--- src/rtl/wb_arbiter_2m.sv ---
// Two-master Wishbone classic arbiter sharing one slave: round-robin grant,
// bus lock for the whole CYC burst, and an ack watchdog that answers a hung slave with ERR.
module wb_arbiter_2m #(
  parameter int TIMEOUT_CYCLES = 1024,
  parameter int TCNT_W         = 11
) (
  input  logic        clk_50,
  input  logic        reset_n,
  input  logic [31:0] m0_adr_i,
  input  logic [31:0] m0_dat_i,
  input  logic [3:0]  m0_sel_i,
  input  logic        m0_we_i,
  input  logic        m0_cyc_i,
  input  logic        m0_stb_i,
  output logic [31:0] m0_dat_o,
  output logic        m0_ack_o,
  output logic        m0_err_o,
  input  logic [31:0] m1_adr_i,
  input  logic [31:0] m1_dat_i,
  input  logic [3:0]  m1_sel_i,
  input  logic        m1_we_i,
  input  logic        m1_cyc_i,
  input  logic        m1_stb_i,
  output logic [31:0] m1_dat_o,
  output logic        m1_ack_o,
  output logic        m1_err_o,
  output logic [31:0] s_adr_o,
  output logic [31:0] s_dat_o,
  output logic [3:0]  s_sel_o,
  output logic        s_we_o,
  output logic        s_cyc_o,
  output logic        s_stb_o,
  input  logic [31:0] s_dat_i,
  input  logic        s_ack_i,
  output logic [1:0]  gnt_o
);

  typedef enum logic [1:0] {IDLE = 2'd0, OWN0 = 2'd1, OWN1 = 2'd2} state_t;

  localparam bit WD_EN = (TIMEOUT_CYCLES != 0);
  localparam logic [TCNT_W-1:0] WD_LIMIT = WD_EN ? TCNT_W'(TIMEOUT_CYCLES - 1) : '0;

  state_t             state;
  logic               last_served;
  logic [TCNT_W-1:0]  wd_cnt;
  logic               abort;
  logic               own0;
  logic               own1;
  logic               cur_cyc;
  logic               cur_stb;
  logic               xfer_ok;
  logic               xfer_wait;
  logic               timeout;

  assign own0    = (state == OWN0);
  assign own1    = (state == OWN1);
  assign cur_cyc = own1 ? m1_cyc_i : m0_cyc_i;
  assign cur_stb = own1 ? m1_stb_i : m0_stb_i;

  // The owner's request passes straight through; an aborted transfer keeps STB low.
  always_comb begin
    s_adr_o = '0;
    s_dat_o = '0;
    s_sel_o = '0;
    s_we_o  = 1'b0;
    s_cyc_o = 1'b0;
    s_stb_o = 1'b0;
    if (own0) begin
      s_adr_o = m0_adr_i;
      s_dat_o = m0_dat_i;
      s_sel_o = m0_sel_i;
      s_we_o  = m0_we_i;
      s_cyc_o = m0_cyc_i;
      s_stb_o = m0_stb_i & ~abort;
    end else if (own1) begin
      s_adr_o = m1_adr_i;
      s_dat_o = m1_dat_i;
      s_sel_o = m1_sel_i;
      s_we_o  = m1_we_i;
      s_cyc_o = m1_cyc_i;
      s_stb_o = m1_stb_i & ~abort;
    end
  end

  assign xfer_ok   = s_cyc_o & s_stb_o & s_ack_i;
  assign xfer_wait = s_cyc_o & s_stb_o & ~s_ack_i;
  assign timeout   = WD_EN & xfer_wait & (wd_cnt == WD_LIMIT);

  assign m0_ack_o = own0 & xfer_ok;
  assign m0_err_o = own0 & timeout;
  assign m0_dat_o = own0 ? s_dat_i : '0;
  assign m1_ack_o = own1 & xfer_ok;
  assign m1_err_o = own1 & timeout;
  assign m1_dat_o = own1 ? s_dat_i : '0;

  // On a tie in IDLE the master not served last wins; abort lasts until the owner drops STB.
  always_ff @(posedge clk_50 or negedge reset_n) begin
    if (!reset_n) begin
      state       <= IDLE;
      gnt_o       <= 2'b00;
      last_served <= 1'b1;
      wd_cnt      <= '0;
      abort       <= 1'b0;
    end else begin
      case (state)
        IDLE: begin
          wd_cnt <= '0;
          abort  <= 1'b0;
          if (m0_cyc_i && (!m1_cyc_i || last_served)) begin
            state       <= OWN0;
            gnt_o       <= 2'b01;
            last_served <= 1'b0;
          end else if (m1_cyc_i) begin
            state       <= OWN1;
            gnt_o       <= 2'b10;
            last_served <= 1'b1;
          end
        end
        OWN0, OWN1: begin
          if (!cur_cyc) begin
            state  <= IDLE;
            gnt_o  <= 2'b00;
            wd_cnt <= '0;
            abort  <= 1'b0;
          end else if (timeout) begin
            wd_cnt <= '0;
            abort  <= 1'b1;
          end else begin
            if (xfer_wait && WD_EN)
              wd_cnt <= wd_cnt + TCNT_W'(1);
            else
              wd_cnt <= '0;
            if (!cur_stb)
              abort <= 1'b0;
          end
        end
        default: begin
          state <= IDLE;
          gnt_o <= 2'b00;
        end
      endcase
    end
  end

endmodule
--- config.mk ---
export PLATFORM = asap7
export DESIGN_NAME = wb_arbiter_2m
export DESIGN_NICKNAME = d
export VERILOG_FILES = /design/src/rtl/wb_arbiter_2m.sv
export SDC_FILE = /design/constraint.sdc
export NUM_CORES = 1
export LEC_CHECK = 0
export BUFFER_PORTS_ARGS = -buffer_cell BUFx2_ASAP7_75t_R
export CORE_MARGIN = 0.5
export CORE_UTILIZATION = 25
export CORNER = BC
export CTS_CLUSTER_DIAMETER = 15
export CTS_CLUSTER_SIZE = 28
export DETAILED_ROUTE_END_ITERATION = 10
export PLACE_DENSITY = 0.66
export SYNTH_ARGS = -nofsm -noshare
export SYNTH_HDL_FRONTEND = slang
export SYNTH_SLANG_ARGS = --single-unit
--- constraint.sdc ---
# times in ps, capacitances in fF
create_clock -name clk_50 -period 230 [get_ports clk_50]
set_input_delay 34.5 -clock clk_50 [delete_from_list [all_inputs] [get_ports clk_50]]
set_output_delay 34.5 -clock clk_50 [all_outputs]
set_load 1 [all_outputs]
--- asap7_excerpts/config.mk ---
# Some lines of asap7/config.mk
# The design's config.mk overrides what is set with ?=.
export DONT_USE_CELLS          = *x1p*_ASAP7* *xp*_ASAP7*
export DONT_USE_CELLS          += SDF* ICG*
export IO_PLACER_H             ?= M4
export IO_PLACER_V             ?= M5
export PLACE_DENSITY ?= 0.60
export MIN_ROUTING_LAYER       ?= M2
export MIN_CLK_ROUTING_LAYER   ?= M4
export MAX_ROUTING_LAYER       ?= M7
--- asap7_excerpts/tech.lef ---
# Some lines of asap7/lef/asap7_tech_1x_201209.lef
LAYER M2
  TYPE ROUTING ;
  DIRECTION HORIZONTAL ;
  WIDTH 0.018 ;
  PITCH 0.045 0.036 ;
END M2
LAYER M3
  TYPE ROUTING ;
  DIRECTION VERTICAL ;
  PITCH 0.036 ;
  WIDTH 0.018 ;
END M3
LAYER M4
  TYPE ROUTING ;
  DIRECTION HORIZONTAL ;
  PITCH 0.048 ;
  WIDTH 0.024 ;
END M4
LAYER M5
  TYPE ROUTING ;
  DIRECTION VERTICAL ;
  PITCH 0.048 ;
  WIDTH 0.024 ;
END M5
LAYER M6
  TYPE ROUTING ;
  DIRECTION HORIZONTAL ;
  PITCH 0.064 ;
  WIDTH 0.032 ;
END M6
LAYER M7
  TYPE ROUTING ;
  DIRECTION VERTICAL ;
  PITCH 0.064 ;
  WIDTH 0.032 ;
  TYPE ROUTING ;
  DIRECTION VERTICAL ;
END M7
# Some lines of asap7/lef/asap7sc7p5t_28_R_1x_220121a.lef
SITE asap7sc7p5t
  CLASS CORE ;
  SIZE 0.054 BY 0.270 ;
END asap7sc7p5t
--- asap7_excerpts/setRC.tcl ---
# Some lines of asap7/setRC.tcl
# kohm/um and fF/um, for estimates until the routed wires are extracted.
set_layer_rc -layer M2 -resistance 4.62311E-02 -capacitance 1.84542E-01
set_layer_rc -layer M3 -resistance 3.63251E-02 -capacitance 1.53955E-01
set_layer_rc -layer M4 -resistance 2.03083E-02 -capacitance 1.89434E-01
set_layer_rc -layer M5 -resistance 1.93005E-02 -capacitance 1.71593E-01
set_layer_rc -layer M6 -resistance 1.18619E-02 -capacitance 1.76146E-01
set_layer_rc -layer M7 -resistance 1.25311E-02 -capacitance 1.47030E-01
set_wire_rc -signal -resistance 3.23151E-02 -capacitance 1.73323E-01
set_wire_rc -clock -resistance 5.13971E-02 -capacitance 1.44549E-01
--- asap7_excerpts/cells.lib ---
/* An excerpt, not the whole library; the values are those that the flow read. It holds, for a
   selection of cell families, the type with the most instances after synthesis of run 1. Some cells
   of the worst setup path after synthesis of run 1 are included. Delay tables are given for some
   arcs of that path, cut to the rows and columns near its slews and loads. All files have the units
   and conditions of the first. Everything else is left out. */
/* asap7/lib/NLDM/asap7sc7p5t_AO_RVT_FF_nldm_211120.lib.gz */
library (asap7sc7p5t_AO_RVT_FF_nldm_211120) {
  delay_model : table_lookup;
  capacitive_load_unit (1,ff);
  leakage_power_unit : "1pW";
  time_unit : "1ps";
  voltage_unit : "1V";
  input_threshold_pct_fall : 50;
  input_threshold_pct_rise : 50;
  nom_temperature : 0;
  nom_voltage : 0.77;
  output_threshold_pct_fall : 50;
  output_threshold_pct_rise : 50;
  slew_lower_threshold_pct_fall : 10;
  slew_lower_threshold_pct_rise : 10;
  slew_upper_threshold_pct_fall : 90;
  slew_upper_threshold_pct_rise : 90;
  operating_conditions (PVT_0P77V_0C) {
    process : 1;
    temperature : 0;
    voltage : 0.77;
  }
  cell (AO22x1_ASAP7_75t_R) {
    area : 0.13122;
    leakage_power () {
      value : 71.8776;
    }
    pin (Y) {
      direction : output;
      function : "(A1 * A2) + (B1 * B2)";
    }
    pin (A1) {
      direction : input;
      capacitance : 0.415121;
    }
    pin (A2) {
      direction : input;
      capacitance : 0.451093;
    }
    pin (B1) {
      direction : input;
      capacitance : 0.439486;
    }
    pin (B2) {
      direction : input;
      capacitance : 0.466129;
    }
  }
}
/* asap7/lib/NLDM/asap7sc7p5t_INVBUF_RVT_FF_nldm_220122.lib.gz */
library (asap7sc7p5t_INVBUF_RVT_FF_nldm_211120) {
  lu_table_template (delay_template_7x7_x1) {
    variable_1 : input_net_transition;
    variable_2 : total_output_net_capacitance;
  }
  cell (BUFx2_ASAP7_75t_R) {
    area : 0.0729;
    leakage_power () {
      value : 86.9786;
    }
    pin (Y) {
      direction : output;
      function : "A";
    }
    pin (A) {
      direction : input;
      capacitance : 0.577042;
    }
  }
  cell (INVx1_ASAP7_75t_R) {
    area : 0.04374;
    pin (Y) {
      direction : output;
      function : "!A";
      timing () {
        related_pin : "A";
        timing_sense : negative_unate;
        timing_type : combinational;
        cell_rise (delay_template_7x7_x1) {
          index_1 ("10, 20");
          index_2 ("0.72, 1.44");
          values ( \
            "6.61307, 8.77241", \
            "8.68634, 11.5546" \
          );
        }
      }
    }
    pin (A) {
      direction : input;
      capacitance : 0.683716;
    }
  }
}
/* asap7/lib/NLDM/asap7sc7p5t_SIMPLE_RVT_FF_nldm_211120.lib.gz */
library (asap7sc7p5t_SIMPLE_RVT_FF_nldm_250407) {
  lu_table_template (delay_template_7x7) {
    variable_1 : input_net_transition;
    variable_2 : total_output_net_capacitance;
  }
  cell (AND3x1_ASAP7_75t_R) {
    area : 0.08748;
    cell_leakage_power : 64.4823;
    leakage_power () {
      value : 64.4823;
    }
    pin (Y) {
      direction : output;
      function : "(A * B * C)";
    }
    pin (A) {
      direction : input;
      capacitance : 0.653322;
    }
    pin (B) {
      direction : input;
      capacitance : 0.612447;
    }
    pin (C) {
      direction : input;
      capacitance : 0.645417;
    }
  }
  cell (AND4x1_ASAP7_75t_R) {
    area : 0.10206;
    pin (Y) {
      direction : output;
      function : "(A * B * C * D)";
      timing () {
        related_pin : "D";
        timing_sense : positive_unate;
        timing_type : combinational;
        cell_rise (delay_template_7x7) {
          index_1 ("5, 10, 20");
          index_2 ("1.44, 2.88");
          values ( \
            "24.4278, 29.2699", \
            "25.022, 29.858", \
            "26.0617, 30.894" \
          );
        }
      }
    }
    pin (A) {
      direction : input;
      capacitance : 0.65759;
    }
    pin (B) {
      direction : input;
      capacitance : 0.613859;
    }
    pin (C) {
      direction : input;
      capacitance : 0.612111;
    }
    pin (D) {
      direction : input;
      capacitance : 0.630056;
    }
  }
  cell (OR2x2_ASAP7_75t_R) {
    area : 0.08748;
    cell_leakage_power : 106.799;
    leakage_power () {
      value : 106.799;
    }
    pin (Y) {
      direction : output;
      function : "(A) + (B)";
    }
    pin (A) {
      direction : input;
      capacitance : 0.574119;
    }
    pin (B) {
      direction : input;
      capacitance : 0.572042;
    }
  }
  cell (OR4x1_ASAP7_75t_R) {
    area : 0.10206;
    pin (Y) {
      direction : output;
      function : "(A) + (B) + (C) + (D)";
      timing () {
        related_pin : "B";
        timing_sense : positive_unate;
        timing_type : combinational;
        cell_fall (delay_template_7x7) {
          index_1 ("5, 10, 20, 40");
          index_2 ("1.44, 2.88");
          values ( \
            "26.6206, 31.3224", \
            "27.5613, 32.2623", \
            "29.6945, 34.3977", \
            "33.656, 38.4304" \
          );
        }
      }
    }
    pin (A) {
      direction : input;
      capacitance : 0.65693;
    }
    pin (B) {
      direction : input;
      capacitance : 0.613645;
    }
    pin (C) {
      direction : input;
      capacitance : 0.612334;
    }
    pin (D) {
      direction : input;
      capacitance : 0.630443;
    }
  }
}
/* asap7/lib/NLDM/asap7sc7p5t_SEQ_RVT_FF_nldm_220123.lib */
library (asap7sc7p5t_SEQ_RVT_FF_nldm_220123) {
  lu_table_template (delay_template_7x7) {
    variable_1 : input_net_transition;
    variable_2 : total_output_net_capacitance;
  }
  cell (DFFASRHQNx1_ASAP7_75t_R) {
    area : 0.37908;
    leakage_power () {
      value : 190.671;
    }
    pin (QN) {
      direction : output;
      function : "IQN";
      timing () {
        related_pin : "CLK";
        timing_sense : non_unate;
        timing_type : rising_edge;
        cell_fall (delay_template_7x7) {
          index_1 ("5, 10");
          index_2 ("2.88, 5.76");
          values ( \
            "46.7566, 56.3899", \
            "48.2945, 57.9249" \
          );
        }
      }
    }
    pin (CLK) {
      direction : input;
      capacitance : 0.503152;
    }
    pin (D) {
      direction : input;
      capacitance : 0.623429;
    }
    pin (RESETN) {
      direction : input;
      capacitance : 0.802909;
    }
    pin (SETN) {
      direction : input;
      capacitance : 1.16446;
    }
    ff (IQN,IQNN) {
      clear : "!SETN";
      clocked_on : "CLK";
      next_state : "!D";
      preset : "!RESETN";
    }
  }
}
======== After elaboration in Yosys (flattened, before gate mapping) ========
Cells that the tools add are included.
word-level totals
  register bits ........................... 15
  input bits .............................. 177
  output and inout port bits .............. 141
  word-level logic and storage cells ...... 63
operators by class
  add/subtract/negate cells ............... 1
  equal/unequal tests ..................... 6
  muxes and demuxes ....................... 30
  bitwise operators ....................... 12
  reductions and logical operators ........ 10
operators by type and width
  operator                 number
  $mux W32                 6
  $mux W11                 3
  $pmux W11 S2             1
  $mux W1                  13
  $add A11 B1 Y11 const B  1
  $eq A11 B10 Y1 const B   1
  $and A1 B1 Y1            10
  $mux W4                  2
  $mux W2                  3
  $reduce_and A2 Y1        3
  $ne A4 B4 Y1 const B     1
  $pmux W2 S2              1
  $reduce_bool A2 Y1       2
  $ne A3 B3 Y1 const B     1
  $eq A2 B1 Y1 const B     1
  $eq A2 B2 Y1 const B     1
  $logic_not A2 Y1         1
  $ne A2 B2 Y1 const B     1
  $not A1 Y1               2
  $pmux W1 S2              1
  $reduce_or A2 Y1         1
  $logic_and A1 B1 Y1      1
  $logic_not A1 Y1         1
  $logic_or A1 B1 Y1       1

======== Depth between registers and ports, before layout ========
Gate-level depths: netlist of run 1.
  word-level depth ........................ 10
  depth in mapped cells ................... 7
  mapped depth without buffers ............ 5

======== Worst setup path before layout of run 1 ========
Ideal clock, no wire load.
  path type ............................... register to output
  start ................................... register wd_cnt[0]
  end ..................................... output port m0_err_o
  arrival ................................. 163.5 ps
  data required time ...................... 195.5 ps
  setup slack ............................. 32.0 ps
  stages on the path, launching flop included .. 6
  path buffers ............................ 0
  cells stage by stage .................... DFFASRHQNx1 OR4x1 OR4x1 INVx1 AND4x1 AND2x2
between the ends
  word-level cells in the longest chain between the ends .. 3
ends and longest elaborated chain
  what                      RTL line  source
  start: declaration        45        logic [TCNT_W-1:0] wd_cnt;
  start signal: assignment  130       wd_cnt <= wd_cnt + TCNT_W'(1);
  $eq A11 B10 Y1            87        assign timeout = WD_EN & xfer_wait & (wd_cnt == WD_LIMIT);
  $and A1 B1 Y1             87
  $and A1 B1 Y1             90        assign m0_err_o = own0 & timeout;
  end: declaration          17        output logic m0_err_o,
Every way passes these cells.

======== Worst setup path in the final report of run 1 ========
  start ................................... register wd_cnt[3]
  end ..................................... output port m1_err_o
between the ends
  word-level cells in the longest chain between the ends .. 3
ends and longest elaborated chain
  what              RTL line  source
  $eq A11 B10 Y1    87
  $and A1 B1 Y1     87
  $and A1 B1 Y1     93        assign m1_err_o = own1 & timeout;
  end: declaration  26        output logic m1_err_o,
Every way passes these cells.

======== Use of the excerpt's cells after synthesis of run 1 ========
cells by type
  cell                           number  area (sq um)
  AND3x1                         75      6.561
  AO22x1                         69      9.054
  BUFx2                          26      1.895
  DFFASRHQNx1                    15      5.686
  OR2x2                          6       0.525
  INVx1                          6       0.262
  AND4x1                         3       0.306
  OR4x1                          3       0.306
  types not in the excerpt (17)  42      4.243
  all cells                      245     28.839

======== Worst setup path after synthesis of run 1, arc by arc ========
Ideal clock, no wire load.
launch
  path type ............................... register to output
  launch clock arrival .................... 0.0 ps
arcs
  cell         arc      edge in and out  input transition (ps)  load capacitance (fF)  arc delay (ps)  output arrival (ps)
  DFFASRHQNx1  CLK->QN  rise->fall       0.0                    3.87                   48.5            48.5
  OR4x1        A->Y     fall->fall       31.5                   2.32                   34.1            82.6
  OR4x1        B->Y     fall->fall       18.3                   1.77                   30.4            113.0
  INVx1        A->Y     fall->rise       15.6                   0.63                   7.4             120.5
  AND4x1       D->Y     rise->rise       8.6                    1.78                   26.0            146.5
  AND2x2       B->Y     rise->rise       16.7                   1.00                   17.0            163.5
end of the path
  arrival ................................. 163.5 ps
  data required time ...................... 195.5 ps
  setup slack ............................. 32.0 ps

==> reports/qor.txt, run 1 <==
largest net degree at the start of global routing -> 40
Buf+Inv Stages, Crit Path -> 2
sequential cell area fraction in the yosys report -> 0.197
global-route wire length before repair -> 1970 um
initial core utilization -> 0.256
Slew @ Worst Pin -> 78.3 ps
multi-input logic area -> 20.6 sq um
Distinct cells, synth -> 25
Setup violations, final -> 7
Sequential cell area -> 5.69 sq um
synthesized instance count -> 245
ys flop type -> DFFASRHQNx1
Die Y -> 11.7 um
Power Dens Cells -> 13300 nW/um^2
crit end category -> output pin
ranking of synthesized cells by area -> AO22x1 31%, AND3x1 23%, DFFASRHQNx1 20%
period utilization -> 1.05
cell repeated most along the worst path -> OR4x1
f_max -> 4.14 GHz
Mean Syn Cell Area -> 0.118 sq um
# IOs -> 318
clk root buf -> BUFx4
Int Pwr -> 0.453 mW
DRC Markers -> 0
via count -> 4311
RSZ-0062 raised after global routing -> yes
setup TNS -> -30.3 ps
YS warnings -> 1
# H-tree levels -> 1
Yosys reg bits -> 15
num rows -> 39
max-capacitance violation count -> 0
Inst Count DP -> 639
die width -> 11.7 um
Setup WS post-layout -> -11.6 ps
TritonCTS Buffers -> 3
routed length on M2 -> 432 um
worst hold margin -> 0.528 ps
LEAKAGE -> 33.0 nW
status -> complete, but fails checks
layout cell share with drive strength beyond 1 -> 0.644
input/output buffers -> 317
Sw Ratio -> 0.398
final setup skew -> 1.95 ps
Initial DRC Count -> 100
RR Startpoint -> state[1]
# nets final -> 757
total congestion overflow -> 0
CTS tree -> done
area delta synth->final -> 95.8%
Arrival @ worst endpoint -> 207 ps
vias in the first global route -> 3988
Core Area -> 113 sq um
count leader, synth -> AND3x1
top-area cell type share of the netlist area -> 0.314
Post-DRT Antenna Nets -> 0
Slew Viols, Final -> 0
post-detail-place hpwl -> 1150 um
DRT Pass-1 Iters -> 3
Clock Power Share -> 0.123
Reg2Reg Setup Slack -> 22 ps
Vias per Instance -> 6.56
final hold violation count -> 0
net load switching power -> 0.300 mW
Detail Route M3 WL -> 572 um
Synth top cells by count -> 75 x AND3x1, 69 x AO22x1, 26 x BUFx2
WL per Instance -> 2.09 um
Syn Std Cell Area -> 28.8 sq um
Routed WL -> 1380 um
family with the most delay on the worst path -> simple AND/OR/NAND/NOR gates
Crit Path Category -> flip-flop to output pin
Filler cells -> 625
crit path cell chain -> OR4x1 > OR4x1 > INVx1 > AND4x1 > AND2x2 > BUFx3
min-delay worst type -> input pin to asynchronous set/reset pin
combinational share of power -> 0.777
Req. time, crit path -> 196 ps
slowest cell on the critical path -> DFFASRHQNx1
area leader, netlist -> AO22x1
RePlAce Congestion -> 0.594
clk slew on worst S/H paths -> 14 ps
Max stage delay on crit path -> 44 ps
number of clock sinks -> 15
startpoint types -> flip-flop
sequential share of power -> 0.100
Worst Setup SP -> wd_cnt[3]
Max VDD drop -> 4710 uV
gr usage total -> 0.112
final core occ -> 0.501
M4 wire len -> 263 um
clock buffer depth -> 2
failing checks -> setup timing
fin crit period -> 242 ps
fin cells -> 657
Worst-Skew Late Latency -> 38 ps
Die ar. -> 138 sq um
Crit Path Max Fanout -> 3
Inserted Diodes -> 0
FFs w/ async S/R, synth -> 1.00
Slew HR -> 0.755
pre-CTS WS -> 18.2 ps
-- layer usage --
layer,track usage,vias up,part of all wire
M1,-,1599,-
M2,0.237,2063,0.31
M3,0.199,462,0.42
M4,0.0732,185,0.19
M5,0.0438,2,0.077
M6,0,0,0.0015
M7,0,-,0
-- final cells by class --
type,instances,area share
inverters,8,0.00671
well taps,78,0.0403
tie cells,15,0.0116
multi-input cells,192,0.364
clock buffers,4,0.00956
flip-flops and latches,15,0.101
repair buffers,345,0.467
-- logic make-up after synthesis --
kind of cell / synth area share
buf+inv: 0.0930
simple gates: 0.333
flops: 0.197
other cells: 0.00152
compound gates: 0.365
xor+xnor: 0.0111
-- registers in the layout, summed over array words and instances (netlist names) --
name and flops:
wd_cnt 11, state 2, last_served 1, abort 1
-- power groups by stage --
stage	clock [mW]	sequential, mW	combinational, mW
3_5_place_dp	0	0.0772	0.548
4_1_cts	0.0933	0.0749	0.570
6_report	0.0928	0.0751	0.585
2_1_floorplan	0	0.0765	0.295
5_1_grt	0.0964	0.0753	0.610
3_3_place_gp	0	0.0769	0.545
-- per-stage QoR --
step	total power, mW	area, sq um
4_1_cts	0.739	55.6
6_report	0.753	56.5
3_5_place_dp	0.625	53.9
3_3_place_gp	0.622	53.9
2_1_floorplan	0.371	29.5
5_1_grt	0.782	56.5
-- timing repair --
action / in CTS / in global routing
cloned: 1 / 1
setup buffers: 7 / 5
hold buffers: 0 / 0
hold endpoints to repair: 0 / 0
pin swaps: 4 / 4
resized for setup: 10 / 5
setup endpoints to repair: 64 / 65
-- path summary, 6_finish.rpt --
kind,endpoint,depth (start not counted)
max,m1_err_o,6
min,wd_cnt[10],1
max reg2reg,wd_cnt[9],7
min reg2reg,wd_cnt[6],2
max in group asynchronous,last_served,1
min in group clk_50,state[0],3
-- layout by cell type, fill, tap and decap left out, drive strengths merged --
cell / instances
DFFASRHQN: 15
NOR2: 3
OR5: 1
AND2: 6
OR4: 3
XOR2: 2
AND3: 75
OAI21: 2
TIEHI: 15
INV: 8
AO21: 6
NAND2: 6
OR3: 4
OA211: 3
OR2: 6
OA21: 2
BUF: 349
AO22: 69
OA22: 1
AND4: 3
(Power assumes the default switching activity.)
==> run 2, diff against run 1 <==
--- a/config.mk
+++ b/config.mk
@@ -12,7 +12,9 @@
 export CTS_CLUSTER_DIAMETER = 15
 export CTS_CLUSTER_SIZE = 28
 export DETAILED_ROUTE_END_ITERATION = 10
+export MAX_ROUTING_LAYER = M5
 export PLACE_DENSITY = 0.66
+export RECOVER_POWER = 25
 export SYNTH_ARGS = -nofsm -noshare
 export SYNTH_HDL_FRONTEND = slang
 export SYNTH_SLANG_ARGS = --single-unit
==> run 2 against run 1 <==
  * Highest routed layer is now M5
  * Non-clock buffer count grew 19
  * Die area is the same
  * First-iteration DRC count shrank 16%
  * Flip-flop and latch count is the same
  * Critical path type unchanged
  * Power grew 22%
  * Final cell count grew 3.0%
  * Worst setup slack lost 2.4 ps
  * Largest power group unchanged
  * Clock power grew 1%
  * Critical endpoint is now s_dat_o[7]
  * Sequential power is essentially flat
  * Global-route usage grew 3.5 points
  * The run still ends with setup timing unresolved
  * Core utilization grew 4.5 points
==> reports/qor.txt, run 2 (synthesis gave the netlist of run 1 again) <==
layout cell share with drive strength beyond 1 -> 0.735 (+0.0903)
# H-tree levels -> 1 (unchanged)
final setup skew -> 2.50 ps (+0.553 ps)
placed cell area -> 53.9 sq um (unchanged)
# nets final -> 777 (+2.6%)
family with the most delay on the worst path -> buffers and inverters
Max stage delay on crit path -> 53 ps (+9 ps)
largest net degree at the start of global routing -> 40 (unchanged)
Buf+Inv Stages, Crit Path -> 5 (+3)
combinational share of power -> 0.817 (+0.040)
final hold violation count -> 0 (unchanged)
initial core utilization -> 0.256 (unchanged)
Inserted Diodes -> 0 (unchanged)
crit path cell chain -> BUFx3 > BUFx6f > AND2x6 > BUFx3 > BUFx12f > AO22x1 > BUFx2
RePlAce Congestion -> 0.672 (+13%)
Die ar. -> 138 sq um (unchanged)
Req. time, crit path -> 196 ps (about the same)
Routed WL -> 1530 um (+11%)
Crit path depth -> 7 (+1)
commonest cells after routing, fill and taps aside -> 261 x BUFx2, 75 x AND3x1, 72 x BUFx3
Worst Setup SP -> state[0]
clk slew on worst S/H paths -> 15 ps (about the same)
design area -> 61.5 sq um (+9.0%)
gr usage total -> 0.146 (+0.0347)
max-capacitance violation count -> 0 (unchanged)
global-route wire length before repair -> 1980 um (+0.81%)
fin crit period -> 244 ps (+2.38 ps)
LEAKAGE -> 39.6 nW (+20%)
Crit Path Max Fanout -> 7 (+4)
RR Startpoint -> state[1]
biggest regs -> wd_cnt (11), state (2)
commonest non-fill, non-tap cell in the layout -> BUFx2
Detail Route M3 WL -> 653 um (+14%)
slowest cell on the critical path -> DFFASRHQNx1
net load switching power -> 0.342 mW (+14%)
Clock Power Share -> 0.102 (-0.021)
RSZ-0062 raised after global routing -> yes
Initial DRC Count -> 84 (-16%)
Crit Path Category -> flip-flop to output pin
sequential share of power -> 0.081 (-0.019)
via count -> 4487 (+4.1%)
status -> complete, but fails checks
startpoint types -> flip-flop
# IOs -> 318 (unchanged)
Largest register FFs -> 11 (unchanged)
Largest Register -> wd_cnt
Slew Viols, Final -> 0 (unchanged)
vias in the first global route -> 4013 (+0.63%)
Die Y -> 11.7 um (unchanged)
Sw Ratio -> 0.371 (-0.0271)
Vias per Instance -> 6.63 (+1.0%)
Max VDD drop -> 4800 uV (+1.9%)
FF-to-FF path depth -> 7 (unchanged)
min-delay worst type -> input pin to asynchronous set/reset pin
DRC Markers -> 0 (unchanged)
M4 wire len -> 275 um (+4.6%)
post-detail-place hpwl -> 1160 um (+1.0%)
number of clock sinks -> 15 (unchanged)
worst hold margin -> 11.3 ps (+10.8 ps)
Post-DRT Antenna Nets -> 0 (unchanged)
Power Dens Cells -> 14900 nW/um^2 (+12%)
crit path to -> s_dat_o[7]
period utilization -> 1.06 (+0.0103)
die width -> 11.7 um (unchanged)
Reg2Reg Setup Slack -> 22 ps (about the same)
DRT Pass-1 Iters -> 3 (unchanged)
Int Pwr -> 0.578 mW (+28%)
routed length on M2 -> 478 um (+11%)
area delta synth->final -> 113%
clock buffer depth -> 2 (unchanged)
cell repeated most along the worst path -> BUFx3
Worst-Skew Late Latency -> 38 ps (about the same)
WL per Instance -> 2.27 um (+8.2%)
Arrival @ worst endpoint -> 209 ps (+2 ps)
crit end category -> output pin
CTS tree -> done
clk root buf -> BUFx4
Setup WS post-layout -> -14.0 ps (-2.38 ps)
Slew @ Worst Pin -> 80.4 ps (+2.06 ps)
failing checks -> setup timing
f_max -> 4.10 GHz (-0.97%)
Setup violations, final -> 64 (+57)
RR Endpoint -> wd_cnt[9]
TritonCTS Buffers -> 3 (unchanged)
Slew HR -> 0.749 (-0.00644)
input/output buffers -> 317 (unchanged)
Core Area -> 113 sq um (unchanged)
num rows -> 39 (unchanged)
total congestion overflow -> 0 (unchanged)
## run 2: worst reg2reg max path, delay by kind of cell, from the launching register on
family	cells	stage delay [ps]
simple gates	4	92
flops	1	49
buf+inv	2	35
compound gates	1	20
## run 2: timing repair
item / 4_1_cts / 5_1_grt
hold buffers: 0 / 1
setup endpoints to repair: 71 / 104
setup buffers: 9 / 11
pin swaps: 7 / 8
gates cloned: 1 / 12
gates resized for setup: 11 / 147
endpoints found under the hold margin: 0 / 2
## run 2: layout make-up
type                       instances  area, sq um
tie                               15        0.656
timing repair buffer             364         30.6
clock buffer                       4        0.539
multi-input combinational        193         21.4
inverter                           8        0.379
tap                               78         2.27
sequential                        15         5.69
fill                             622         51.0
## run 2: stage by stage
step                       util  setup WS (ps)  power (mW)  instances  setup TNS (ps)
final                     0.547          -14.0       0.920        677            -594
after global routing      0.547          -19.2       0.951        677            -904
after CTS                 0.495          -12.6       0.742        653           -52.2
after detailed placement  0.479           17.4       0.625        639               0
after global placement    0.479           18.4       0.623        639               0
after floorplan               -           32.0       0.371        259               0
## run 2: how the worst min path moves through the flow
stage and end:
2_1_floorplan last_served, 3_3_place_gp wd_cnt[10], 3_5_place_dp wd_cnt[10], 4_1_cts wd_cnt[0]
5_1_grt wd_cnt[0], 6_report wd_cnt[10]
## run 2: routing by layer
layer | GRT usage | up-vias | share of wire
M1 | - | 1640 | -
M2 | 0.244 | 2195 | 0.31
M3 | 0.190 | 471 | 0.43
M4 | 0.0717 | 181 | 0.18
M5 | 0.0559 | 0 | 0.083
M6 | - | 0 | 0
M7 | - | - | 0
## run 2: power by group through the flow
stage	clock (mW)	combinational, mW	sequential [mW]
floorplan	0	0.295	0.0765
CTS	0.0939	0.573	0.0750
detailed placement	0	0.548	0.0773
global route	0.0979	0.777	0.0751
global placement	0	0.546	0.0770
finish	0.0937	0.751	0.0748
==> run 3, diff against run 2 <==
--- a/config.mk
+++ b/config.mk
@@ -15,6 +15,7 @@
 export MAX_ROUTING_LAYER = M5
 export PLACE_DENSITY = 0.66
 export RECOVER_POWER = 25
+export SETUP_SLACK_MARGIN = 50.0
 export SYNTH_ARGS = -nofsm -noshare
 export SYNTH_HDL_FRONTEND = slang
 export SYNTH_SLANG_ARGS = --single-unit
==> run 3 against run 2 <==
  * The flow still finishes with violations (setup timing)
  * Clock skew fell by 1.1 ps
  * Sequential share of layout area fell by 1.0 points
  * Worst setup slack got worse by 5.9 ps
  * Final area rose by 12%
  * Non-clock buffer count rose by 28
  * Count of clock-buffer cells in the layout did not move
  * Flip-flop and latch count did not move
==> reports/qor.txt, run 3 (synthesis gave the netlist of run 1 again) <==
RePlAce Congestion -> 0.633 (-5.9%)
family with the most delay on the worst path -> buffers and inverters
# IOs -> 318 (unchanged)
slowest cell on the critical path -> DFFASRHQNx1
Crit Path Category -> flip-flop to output pin
post-detail-place hpwl -> 1120 um (-3.4%)
clk slew on worst S/H paths -> 14 ps (-2 ps)
Arrival @ worst endpoint -> 215 ps (+6 ps)
GRT M2 Usage -> 0.284 (+0.0401)
min-delay worst type -> input pin to asynchronous set/reset pin
crit end category -> output pin
clock buffer depth -> 2 (unchanged)
total congestion overflow -> 0 (unchanged)
num rows -> 39 (unchanged)
gr usage total -> 0.169 (+0.0230)
TritonCTS Buffers -> 3 (unchanged)
global-route wire length before repair -> 2270 um (+15%)
Inserted Diodes -> 0 (unchanged)
CTS tree -> done
fin crit period -> 250 ps (+5.94 ps)
Max stage delay on crit path -> 54 ps (about the same)
multi-input logic area -> 22.2 sq um (+3.5%)
Filler cells -> 581 (-6.6%)
Sequential cell area -> 5.69 sq um (unchanged)
Die ar. -> 138 sq um (unchanged)
DRT Pass-1 Iters -> 2 (-1)
via count -> 4666 (+4.0%)
Largest register FFs -> 11 (unchanged)
Slew HR -> 0.847 (+0.0978)
# nets final -> 808 (+4.0%)
die width -> 11.7 um (unchanged)
Setup WS post-layout -> -19.9 ps (-5.94 ps)
Crit Path Max Fanout -> 7 (unchanged)
Slew @ Worst Pin -> 49.1 ps (-31.3 ps)
Worst-Skew Late Latency -> 37 ps (about the same)
Req. time, crit path -> 196 ps (about the same)
max-capacitance violation count -> 0 (unchanged)
# H-tree levels -> 1 (unchanged)
Hold Buf Count CTS -> 0 (unchanged)
M3 Use GR -> 0.243 (+0.0535)
grt peak-use layer -> M2
Max VDD drop -> 5860 uV (+22%)
startpoint types -> flip-flop
Buf+Inv Stages, Crit Path -> 5 (unchanged)
crit path cell chain -> BUFx3 > BUFx6f > AND2x4 > BUFx6f > BUFx6f > AO22x2 > BUFx3
Die Y -> 11.7 um (unchanged)
fin cells -> 708 (+4.6%)
commonest cells after routing, fill and taps aside -> 177 x BUFx2, 156 x BUFx3, 75 x AND3x1
Core Area -> 113 sq um (unchanged)
Inst Count DP -> 637 (-0.31%)
M4 Track Usage GR -> 0.0589 (-0.0129)
Largest Register -> wd_cnt
RSZ-0062 raised after global routing -> yes
DRC Markers -> 0 (unchanged)
number of clock sinks -> 15 (unchanged)
area delta synth->final -> 139%
WL per Instance -> 2.28 um (+0.67%)
input/output buffers -> 317 (unchanged)
Setup violations, final -> 99 (+55%)
commonest non-fill, non-tap cell in the layout -> BUFx2
period utilization -> 1.09 (+0.0258)
initial core utilization -> 0.256 (unchanged)
layout cell share with drive strength beyond 1 -> 0.786 (+0.0512)
largest net degree at the start of global routing -> 24 (-40%)
Power Dens Cells -> 15800 nW/um^2 (+5.5%)
Post-DRT Antenna Nets -> 0 (unchanged)
biggest regs -> wd_cnt (11), state (2)
f_max -> 4.00 GHz (-2.4%)
Initial DRC Count -> 66 (-21%)
Slew Viols, Final -> 0 (unchanged)
vias in the first global route -> 4392 (+9.4%)
clk root buf -> BUFx4
Routed WL -> 1620 um (+5.3%)
LEAKAGE -> 49.3 nW (+24%)
cell repeated most along the worst path -> BUFx6f
pre-CTS WS -> 14.2 ps (-3.15 ps)
Vias per Instance -> 6.59 (-0.56%)
status -> complete, but fails checks
final setup skew -> 1.39 ps (-1.12 ps)
final hold violation count -> 0 (unchanged)
failing checks -> setup timing
run 3: changes by cell type in the layout (fill, tap and decap cells not counted), moves of 2 or more:
cell,previous run,this run
BUFx6f,21,37
BUFx3,72,156
AO21x2,0,2
AND2x4,1,4
AO22x2,47,69
BUFx2,261,177
BUFx12f,7,20
AO22x1,22,0
run 3: routing by layer:
layer	wire length, um	vias to the layer above	part of all wire
M1	-	1706	-
M7	0	-	0
M2	522	2287	0.32
M4	255	183	0.16
M6	0	0	0
M5	128	0	0.079
M3	708	490	0.44
run 3: final cells by class:
cell class | instances | area share
timing repair buffer | 392 | 0.543
clock buffer | 4 | 0.00549
sequential | 15 | 0.0824
multi-input combinational | 196 | 0.321
tie | 15 | 0.00950
tap | 78 | 0.0329
inverter | 8 | 0.00549
run 3: where the power goes:
| group | internal, mW | switching, mW |
|---|---|---|
| Combinational | 0.601 | 0.344 |
| Clock | 0.0368 | 0.0308 |
| Sequential | 0.0684 | 0.00720 |
run 3: final timing paths:
path / startpoint / end / slack [ps] / cells past startpoint
setup / recovery: state[0] / s_dat_o[4] / -20 / 7
hold / removal: reset_n / wd_cnt[3] / 1 / 1
setup reg to reg: state[0] / abort / 10 / 10
hold reg to reg: wd_cnt[6] / wd_cnt[6] / 48 / 2
max in group asynchronous: reset_n / last_served / 203 / 1
min in group clk_50: m1_cyc_i / state[1] / 23 / 2
run 3: repair_timing:
| item | CTS | global route |
|---|---|---|
| resized for setup | 254 | 76 |
| gates cloned | 20 | 1 |
| setup buffers | 24 | 22 |
| pin swaps | 66 | 48 |
| endpoints found under the setup margin | 152 | 153 |
run 3: stage by stage:
stage / hold slack (ps) / total power, mW / cell area [sq um] / setup TNS (ps) / util
2_1_floorplan: 8.71 / 0.371 / 29.5 / 0 / -
3_3_place_gp: 40.3 / 0.622 / 53.9 / 0 / 0.479
3_5_place_dp: 40.4 / 0.624 / 53.9 / 0 / 0.479
4_1_cts: 2.27 / 0.977 / 64.4 / -116 / 0.572
5_1_grt: 1.89 / 1.12 / 69.0 / -1317 / 0.613
6_report: 1.22 / 1.09 / 69.0 / -946 / 0.613
